## config.mk

```make
export PLATFORM = ihp-sg13g2
export DESIGN_NAME = secuenciador_suma
export DESIGN_NICKNAME = d
export VERILOG_FILES = /design/src/rtl/secuenciador_suma_pkg.sv /design/src/rtl/secuenciador_suma_sumador_sat.sv /design/src/rtl/secuenciador_suma.sv
export SDC_FILE = /design/constraint.sdc
export NUM_CORES = 1
export LEC_CHECK = 0
export BUFFER_PORTS_ARGS = -buffer_cell sg13g2_buf_2
export CAP_MARGIN = 20
export CORE_UTILIZATION = 58
export CTS_CLUSTER_DIAMETER = 40
export DETAILED_ROUTE_END_ITERATION = 16
export PLACE_DENSITY = 0.92
export SETUP_SLACK_MARGIN = 0.02
export SLEW_MARGIN = 25
export SYNTH_ARGS = -nofsm -noshare
export SYNTH_HDL_FRONTEND = slang
export SYNTH_SLANG_ARGS = --single-unit
```

## constraint.sdc

```tcl
create_clock -name clk -period 1.88 [get_ports clk]
set_input_delay 0.376 -clock clk [delete_from_list [all_inputs] [get_ports clk]]
set_output_delay 0.376 -clock clk [all_outputs]
set_load 0.02 [all_outputs]
```

## src/rtl/secuenciador_suma_pkg.sv

```systemverilog
// Shared state encoding and Q-format defaults for the accumulate sequencer.
package secuenciador_suma_pkg;

  localparam int unsigned LARGO_DEF = 11;
  localparam int unsigned MAG_DEF   = 4;
  localparam int unsigned PRES_DEF  = 7;

  typedef enum logic [1:0] {
    IDLE   = 2'd0,
    ACUM   = 2'd1,
    SALIDA = 2'd2
  } estado_t;

endpackage

```

## src/rtl/secuenciador_suma_sumador_sat.sv

```systemverilog
// Combinational signed adder with saturation to the largo+1 bit range.
module sumador_sat
  import secuenciador_suma_pkg::*;
#(
  parameter int unsigned largo = LARGO_DEF
) (
  input  logic signed [largo:0] a,
  input  logic signed [largo:0] b,
  output logic signed [largo:0] y,
  output logic                  sat
);

  logic signed [largo+1:0] ext;

  always_comb begin
    ext = {a[largo], a} + {b[largo], b};
    sat = 1'b0;
    y   = ext[largo:0];
    // Top two bits disagree only when the sum left the representable range.
    if (ext[largo+1] != ext[largo]) begin
      sat = 1'b1;
      y   = ext[largo+1] ? {1'b1, {largo{1'b0}}} : {1'b0, {largo{1'b1}}};
    end
  end

endmodule

```

## src/rtl/secuenciador_suma.sv

```systemverilog
// Accumulates taps signed terms with saturation, then presents the sum
// through a valid/ready handshake.
module secuenciador_suma
  import secuenciador_suma_pkg::*;
#(
  parameter int unsigned largo = LARGO_DEF,
  parameter int unsigned mag   = MAG_DEF,
  parameter int unsigned pres  = PRES_DEF,
  parameter int unsigned taps  = 5
) (
  input  logic                  clk,
  input  logic                  reset,
  input  logic                  inicio,
  input  logic signed [largo:0] dato,
  input  logic                  dato_valido,
  output logic                  dato_listo,
  output logic signed [largo:0] y,
  output logic                  y_valido,
  input  logic                  y_listo,
  output logic                  overflow,
  output logic                  ocupado
);

  localparam int unsigned CW = (taps > 1) ? $clog2(taps) : 1;

  // The Q format must exactly fill the data word (sign + mag + pres).
  if (mag + pres != largo) begin : g_fmt_chk
    $error("secuenciador_suma: mag + pres must equal largo");
  end

  estado_t                estado;
  logic signed [largo:0]  acc;
  logic        [CW-1:0]   cnt;
  logic signed [largo:0]  suma;
  logic                   sat;

  sumador_sat #(.largo(largo)) u_sumador (
    .a   (acc),
    .b   (dato),
    .y   (suma),
    .sat (sat)
  );

  always_ff @(posedge clk) begin
    if (reset) begin
      estado     <= IDLE;
      acc        <= '0;
      cnt        <= '0;
      y          <= '0;
      overflow   <= 1'b0;
      y_valido   <= 1'b0;
      dato_listo <= 1'b0;
      ocupado    <= 1'b0;
    end else begin
      case (estado)
        IDLE: begin
          if (inicio) begin
            acc        <= '0;
            cnt        <= '0;
            overflow   <= 1'b0;
            estado     <= ACUM;
            dato_listo <= 1'b1;
            ocupado    <= 1'b1;
          end
        end
        ACUM: begin
          if (dato_listo && dato_valido) begin
            acc      <= suma;
            overflow <= overflow | sat;
            // Last term: publish the result on the same edge.
            if (cnt == CW'(taps - 1)) begin
              estado     <= SALIDA;
              y          <= suma;
              y_valido   <= 1'b1;
              dato_listo <= 1'b0;
            end else begin
              cnt <= cnt + CW'(1);
            end
          end
        end
        SALIDA: begin
          if (y_listo) begin
            estado   <= IDLE;
            y_valido <= 1'b0;
            ocupado  <= 1'b0;
          end
        end
        default: begin
          estado     <= IDLE;
          y_valido   <= 1'b0;
          dato_listo <= 1'b0;
          ocupado    <= 1'b0;
        end
      endcase
    end
  end

endmodule

```

* Yosys cells after proc, flatten, opt, wreduce, memory -nomap -nowiden
Index checks and enable logic that the tools add are counted.
** Storage, ports and cells
- Output and inout port bits :: 16
- Word-level logic and storage cells :: 60
- Flip-flop bits (word level) :: 33
** Operators by class
- Add/subtract/negate cells :: 2
- Reductions and logical operators :: 10
- Equality and inequality tests :: 9
- Mux-type cells :: 27
- Bitwise logic cells :: 4
** Operator list (number)
- 12-bit two-way mux :: 4
- 12-bit one-hot mux with 2 select lines :: 1
- 4-bit AND reduction :: 4
- 12-bit by 12-bit adder with 13-bit output :: 1
- 2-bit inequality test (second input constant) :: 5
- 1-bit two-way mux :: 9
- 3-bit two-way mux :: 3
- 1-bit one-hot mux with 3 select lines :: 3
- 3-bit AND reduction :: 3
- 2-bit two-way mux :: 4
- 2-bit one-hot mux with 3 select lines :: 1
- 3-bit one-hot mux with 2 select lines :: 1
- 3-bit by 1-bit adder with 3-bit output (second input constant) :: 1
- 3-bit equality test (second input constant) :: 1
- 1-bit inverter :: 3
- 2-bit by 1-bit equality test with 1-bit output (second input constant) :: 1
- 2-bit equality test (second input constant) :: 1
- 2-bit logical NOT :: 1
- 1-bit one-hot mux with 2 select lines :: 1
- 2-bit nonzero test :: 1
- 1-bit logical AND :: 1
- 1-bit inequality test :: 1
- 1-bit bitwise OR :: 1

* Longest topological paths before layout
Gate-level depths: netlist (run 1).
- Depth after elaboration :: 6
- Depth in mapped cells :: 10

* Modules after synthesis
From an unflattened synthesis (run 1), not the netlist that was laid out.
** Unflattened totals
- Cell total of the unflattened synthesis :: 258
- Area total of the unflattened synthesis :: 3996.6 um^2
** Modules (own cells, without submodules)
- secuenciador_suma :: area each 2906.2 um^2, sequential area each 1616.6 um^2, cells each 157, instances 1
- sumador_sat :: area each 1090.4 um^2, sequential area each 0.0 um^2, cells each 101, instances 1

* Worst setup path after synthesis (run 1)
No wires, ideal clock.
- Kind :: input to register
- Start :: in dato[0]
- End :: reg y[6]
- Path slack :: 0.219 ns
- Setup time :: 0.135 ns
- Stages :: 10
- Path buffers :: 2
- Arrival time :: 1.525 ns
- Path through :: buf_16 nand4_1 nand4_1 o21ai_1 a22oi_1 o21ai_1 a221oi_1 buf_4 nor2_2 a221oi_1
** Between the ends
- Cells in the longest elaborated chain, start to end :: 3
- Elaborated cells on any way between the ends :: 4
- Those cells by class :: add/sub (1); eq/ne (1); mux (2)
** Ends and longest elaborated chain
- start, declared :: RTL line secuenciador_suma.sv:14 : input logic signed [largo:0] dato,
- 12-bit by 12-bit adder with 13-bit output * :: RTL line secuenciador_suma_sumador_sat.sv:16 : ext = {a[largo], a} + {b[largo], b};
- 12-bit two-way mux / 1-bit inequality test (equally long branches) :: RTL line secuenciador_suma_sumador_sat.sv:22, secuenciador_suma_sumador_sat.sv:20
- 12-bit two-way mux * :: RTL line secuenciador_suma_sumador_sat.sv:20 : if (ext[largo+1] != ext[largo]) begin
- end signal, assigned :: RTL line secuenciador_suma.sv:73 : y <= suma;
- end, declared :: RTL line secuenciador_suma.sv:17 : output logic signed [largo:0] y,
Every way passes the cells marked *; elsewhere a longest branch is shown, timed or not.
A chain may end at the register's enable or synchronous reset.

* Final worst setup path (run 1)
- Start :: reg acc[6]
- End :: reg y[3]
** Between the ends
- Cells in the longest elaborated chain, start to end :: 3
- Elaborated cells on any way between the ends :: 4
- Those cells by class :: add/sub (1); eq/ne (1); mux (2)
** Ends and longest elaborated chain
- start, declared :: RTL line secuenciador_suma.sv:32 : logic signed [largo:0] acc;
- start signal, assigned :: RTL line secuenciador_suma.sv:68 : acc <= suma;
- 12-bit by 12-bit adder with 13-bit output * :: RTL line secuenciador_suma_sumador_sat.sv:16
- 12-bit two-way mux / 1-bit inequality test (equally long branches) :: RTL line secuenciador_suma_sumador_sat.sv:22, secuenciador_suma_sumador_sat.sv:20
- 12-bit two-way mux * :: RTL line secuenciador_suma_sumador_sat.sv:20
Marks and branches as above.

==> results of run 1 <==
[power by group through the flow]
stage	Clock (uW)	Sequential [uW]	Combinational [uW]
after floorplan	0	984	95.1
after global placement	0	984	133
after detailed placement	0	984	138
after CTS	375	973	140
after global routing	407	974	160
final	367	974	143
[metrics by stage]
| step | utilization, % | hold WS, ns | std cells |
|---|---|---|---|
| 3_3_place_gp | 69.4 | 0.274 | 349 |
| 5_1_grt | 72.3 | 0.319 | 367 |
| 3_5_place_dp | 69.4 | 0.282 | 349 |
| 6_report | 72.3 | 0.296 | 367 |
| 4_1_cts | 72.0 | 0.302 | 365 |
| 2_1_floorplan | - | 0.252 | 305 |
[cell usage in the layout, fill, tap and decap left out, drive strengths merged]
cell    instances
buf            65
nand2          38
a22oi           9
a21oi          14
dfrbpq         33
nand4           8
and2            6
nand3b          2
mux2            1
tiehi          33
xor2            7
nand3          18
nor2           22
a221oi         18
or2             5
nor3            8
and4            2
and3            1
or4             3
xnor2           9
a21o            5
nand2b          6
nor4            1
nor2b           6
inv            28
o21ai          19
[layout make-up]
type                       instances  area, um^2  area share (%)
clock inverter                     7        38.1           0.809
sequential                        33        1620            34.4
tie                               33         240            5.08
multi-input combinational        208        2080            44.1
clock buffer                       9         131            2.77
inverter                          21         114            2.43
timing repair buffer              56         492            10.4
[per-layer routing]
| metal | up-vias | part of all wire (%) | track usage, % |
|---|---|---|---|
| Metal5 | - | 0 | 0 |
| Metal4 | 0 | 5.9 | 0.379 |
| Metal3 | 92 | 43 | 12.0 |
| Metal2 | 989 | 51 | 21.4 |
| Metal1 | 1144 | - | - |
[worst min path at each step]
stage                            from                      to  slack [ns]  cells past startpoint
2_1_floorplan  estado[1]$_SDFFE_PP0P_  estado[0]$_SDFFE_PP0P_        0.25                      1
3_3_place_gp   estado[1]$_SDFFE_PP0P_  estado[0]$_SDFFE_PP0P_        0.27                      1
3_5_place_dp   estado[1]$_SDFFE_PP0P_  estado[0]$_SDFFE_PP0P_        0.28                      1
4_1_cts        estado[1]$_SDFFE_PP0P_  estado[0]$_SDFFE_PP0P_        0.30                      1
5_1_grt        estado[1]$_SDFFE_PP0P_  estado[0]$_SDFFE_PP0P_        0.32                      1
6_report       estado[1]$_SDFFE_PP0P_  estado[0]$_SDFFE_PP0P_        0.30                      1
[state kept, by name, summed over array words and instances (netlist names)]
register and flops:
cnt 3, estado 2, overflow 1, y 12, acc 12, y_valido 1
dato_listo 1, ocupado 1
[logic make-up (layout without fill, tap and decap cells)]
| kind of cell | Yosys count | in the layout | synth area share (%) |
|---|---|---|---|
| buffers and inverters | 31 | 93 | 6.30 |
| xor gates and xnor gates | 16 | 16 | 5.88 |
| other | 1 | 33 | 0.184 |
| muxes | 1 | 1 | 0.460 |
| AOI/OAI and AO/OA | 65 | 65 | 18.3 |
| DFF | 33 | 33 | 41.0 |
| and+or+nand+nor | 126 | 126 | 27.9 |
[timing repair]
action | in CTS | in global routing
setup buffers | 0 | 2
gates resized for setup | 0 | 2
setup endpoints to repair | 0 | 2
[worst max-delay path, delay by kind of cell, from the launching register on]
family | cells | cell delay (ns)
flip-flops | 1 | 0.22
AND/OR/NAND/NOR | 4 | 0.38
buffers and inverters | 2 | 0.25
AO/OA/AOI/OAI | 4 | 0.62
==> impl_metrics.json, run 1 <==
{
  "r2r_end": "y[3]$_SDFFE_PP0P_",
  "rr_startpoint": "acc[6]$_SDFFE_PP0P_",
  "nFillCells": 326,
  "crit_slowest_cell": "a221oi_1",
  "setup_slack_ns": 0.242,
  "syn_inst": 273,
  "drt_iter0_markers": 141,
  "fin_crit_sh_pct": 87.1,
  "design_area_um2": 4710,
  "power_uw": 1480,
  "htreeDepth": 3,
  "status": "finished, final reports clean",
  "critPathLaunchType": "flip-flop",
  "crit_type": "reg2reg",
  "crit_fanout": 7,
  "p_leak_uw": 0.134,
  "gp_congestion": 0.486,
  "nets": 379,
  "synth_area_leaders": "dfrbpq_1, nand2_1, a221oi_1, o21ai_1, nand3_1",
  "netlist_area_um2": 3950,
  "p_seq_share_pct": 65.6,
  "r2r_cells": 10,
  "synth.most_common_cell": "nand2_1",
  "slowest_delay_ns": 0.26,
  "finalSetupViolations": 0,
  "antenna_cells": 0,
  "grt_max_degree": 9,
  "rsz0062_at_grt": "no",
  "avgViaCountPerCell": 6.06,
  "cts_hold_buf": 0,
  "rrSetupSlack_ns": 0.24,
  "synthFlopType": "dfrbpq_1",
  "ys.warnings.count": 1,
  "hold_path_class": "reg2reg",
  "yosys_register_bits": 33,
  "hold_viol": 0,
  "rows": 21,
  "place_area_um2": 4520,
  "drv_cap": 0,
  "powerDensity_nw_per_um2": 315,
  "wirelength_um": 7840,
  "clock.fmax_ghz": 0.610,
  "cp_cell_sequence": "nand2_1, a21oi_1, buf_1, nand3_1, nand3_1, o21ai_1, a221oi_1, nor2_2, buf_4, a221oi_1",
  "syn2layout_area_growth_pct": 19.3,
  "p_int_uw": 1210,
  "vias": 2225,
  "wl_per_cell_um": 21.4,
  "wl_metal4_um": 464,
  "fin_crit_ns": 1.64,
  "yosysTopAreaCellShare_pct": 41.0,
  "clk_path_buf_depth": 2,
  "ant_nets": 0,
  "power_frac_comb_pct": 9.7,
  "drt_pass1_iterations": 4,
  "post-place-ws_ns": 0.0304,
  "setup_tns_ns": 0,
  "netSwitchingPower_uw": 278,
  "grt_pass1_vias": 2199,
  "grt_pass1_wl_um": 12800,
  "tap_cells": 0,
  "drv_fanout": 0,
  "port_buffers": 32,
  "drv_slew": 0,
  "arrival_ns": 1.71,
  "maxSlewHeadroom_pct": 89.6,
  "overflow": 0,
  "synth_seq_area_share_pct": 41.0,
  "synth_top_area_cell": "dfrbpq_1",
  "insertion_delay_ns": 0.22,
  "path_clk_slew_ns": 0.04,
  "antenna_found_initial": 0,
  "clock_power_share_pct": 24.7,
  "synth_top_cells_by_count": "nand2_1, dfrbpq_1, inv_1",
  "dieArea_um2": 13800,
  "core_area_um2": 6520,
  "fp.dieW_um": 118,
  "sw_frac_of_total_pct": 18.7,
  "cts_sinks": 33,
  "ir_worst_vdd_mv": 4.43,
  "clockRootBuffer": "buf_4",
  "endpoint": "y[3]$_SDFFE_PP0P_",
  "track_usage_pct": 8.12,
  "cts_tree": "done",
  "worstPathRequired_ns": 1.95,
  "boundaryPins": 33,
  "fin_skew_ns": 0.00615,
  "endpoint_kind": "flip-flop",
  "startpoint": "acc[6]$_SDFFE_PP0P_",
  "avgSynthCellArea_um2": 14.5,
  "numCtsBuffers": 9,
  "hpwl_um": 6120,
  "routed-wl-metal3_um": 3360,
  "start_util_pct": 60.6,
  "wl_metal2_um": 4010,
  "worstMarginPinSlew_ns": 0.262,
  "die_y_um": 118,
  "ys_types": 31,
  "drive_gt1_share_pct": 13.9,
  "drcViolationCount": 0
}
(Power assumes the default switching activity.)
==> run 2, diff against run 1 <==
CAP_MARGIN = unset   (was 20)
clock period = 1.8 ns   (was 1.88 ns; I/O delays follow)
==> run 2 against run 1 <==
Cell count did not move; routed wire length fell by 3.4%; clock skew barely moved; sequential power rose by 5%; largest power group unchanged; critical endpoint is now y[6]$_SDFFE_PP0P_; worst hold slack got worse by 0.015 ns; die area did not move; via count fell by 3.4%.
==> impl_metrics.json, run 2 (same netlist as run 1, synthesis figures left out) <==
{
  "drv_cap": 0,
  "gp_congestion": 0.486,
  "top_layer": "Metal4",
  "wl_per_cell_um": 20.6,
  "drive_gt1_share_pct": 13.1,
  "powerDensity_nw_per_um2": 329,
  "boundaryPins": 33,
  "worstMarginPinSlew_ns": 0.236,
  "track_usage_pct": 7.82,
  "fin_crit_sh_pct": 91.0,
  "reg_top3": "acc: 12 flops, y: 12 flops, cnt: 3 flops",
  "cts_sinks": 33,
  "arrival_ns": 1.71,
  "nFillCells": 312,
  "dpl.cell_count": 350,
  "fin_skew_ns": 0.00644,
  "rsz0062_at_grt": "no",
  "drv_slew": 0,
  "core_area_um2": 6520,
  "wl_metal2_um": 3940,
  "hold_viol": 0,
  "setup_slack_ns": 0.162,
  "vias": 2150,
  "startpoint": "acc[0]$_SDFFE_PP0P_",
  "cts_resized": 0,
  "wl_metal4_um": 397,
  "endpoint_kind": "flip-flop",
  "power_uw": 1550,
  "cts_tree": "done",
  "antenna_found_initial": 0,
  "p_leak_uw": 0.135,
  "crit_type": "reg2reg",
  "maxSlewHeadroom_pct": 90.6,
  "critPathLaunchType": "flip-flop",
  "hold_path_class": "reg2reg",
  "rows": 21,
  "rr_startpoint": "acc[0]$_SDFFE_PP0P_",
  "rrSetupSlack_ns": 0.16,
  "overflow": 0,
  "finalSetupViolations": 0,
  "min_from": "estado[1]$_SDFFE_PP0P_",
  "port_buffers": 32,
  "fp.dieW_um": 118,
  "dieArea_um2": 13800,
  "clk_path_buf_depth": 2,
  "fin_crit_ns": 1.64,
  "final_common_cell": "nand2_1",
  "ant_nets": 0,
  "nets": 379,
  "insertion_delay_ns": 0.22,
  "antenna_cells": 0,
  "hold_depth": 1,
  "crit_fanout": 7,
  "worstPathRequired_ns": 1.87,
  "whs_endpoint": "estado[0]$_SDFFE_PP0P_",
  "syn2layout_area_growth_pct": 19.0,
  "clockRootBuffer": "buf_4",
  "ir_worst_vdd_mv": 4.46,
  "layout_common_cells": "nand2_1, buf_2, dfrbpq_1, tiehi, inv_1",
  "drcViolationCount": 0,
  "die_y_um": 118,
  "setup_tns_ns": 0,
  "r2r_cells": 10,
  "numCtsBuffers": 9,
  "drv_fanout": 0,
  "wirelength_um": 7570,
  "routed-wl-metal3_um": 3230,
  "drt_iter0_markers": 126,
  "status": "finished, final reports clean",
  "avgViaCountPerCell": 5.86,
  "stdcell_count": 367,
  "hpwl_um": 5920,
  "r2r_end": "y[6]$_SDFFE_PP0P_",
  "grt_pass1_wl_um": 12300,
  "grt_max_degree": 9,
  "tap_cells": 0,
  "start_util_pct": 60.6,
  "path_clk_slew_ns": 0.04,
  "post-place-ws_ns": -0.0120,
  "clock.fmax_ghz": 0.610,
  "drt_pass1_iterations": 4,
  "fin_util_pct": 72.1,
  "htreeDepth": 3,
  "grt_pass1_vias": 2095
}
==> run 2: cell count changes in the layout (fill, tap and decap cells not counted) <==
cell / before / now
buf_4: 10 / 9
buf_1: 20 / 21
dfrbpq_1: 31 / 33
dfrbpq_2: 2 / 0
==> run 2: critical path, cell delays in order, from the launching register on <==
cell and delay [ns]:
dfrbpq_1 0.26, nand4_1 0.14, nand4_1 0.08, o21ai_1 0.10, a22oi_1 0.13, buf_1 0.14, nor3_1 0.09, nor2_2 0.09
buf_2 0.12, nand4_1 0.14, a221oi_1 0.18
==> run 2: repair_timing <==
| action | 4_1_cts | 5_1_grt |
|---|---|---|
| hold buffers | 0 | 0 |
| setup endpoints to repair | 0 | 7 |
| setup buffers | 0 | 1 |
==> run 2: layout make-up <==
class | count | area, um^2 | area share (%)
tie cells | 33 | 240 | 5.10
multi-input cells | 208 | 2080 | 44.2
repair buffers | 56 | 484 | 10.3
clock buffers | 9 | 131 | 2.78
clock inverters | 7 | 38.1 | 0.811
flip-flops and latches | 33 | 1620 | 34.4
inverters | 21 | 114 | 2.43
==> run 2: power by group <==
part	switching, uW	internal, uW
Combinational	89.3	57.4
Clock	189	195
Sequential	10.6	1010
Total	289	1260
==> run 2: worst max-delay path by stage <==
stage | end | cells past startpoint
CTS | y[7]$_SDFFE_PP0P_ | 9
finish | y[6]$_SDFFE_PP0P_ | 10
detailed placement | acc[3]$_SDFFE_PP0P_ | 9
global route | acc[0]$_SDFFE_PP0P_ | 10
floorplan | y[6]$_SDFFE_PP0P_ | 10
global placement | acc[3]$_SDFFE_PP0P_ | 9
==> run 2: metal layers <==
layer | up-vias | track usage [%]
Metal1 | 1144 | -
Metal4 | 0 | 0.0689
Metal2 | 937 | 20.8
Metal3 | 69 | 11.6
Metal5 | - | 0
==> run 2: through the flow <==
step                hold WS, ns  area [um^2]
finish                    0.281         4700
global route              0.295         4700
CTS                       0.283         4690
detailed placement        0.273         4520
global placement          0.269         4520
floorplan                 0.252         4180
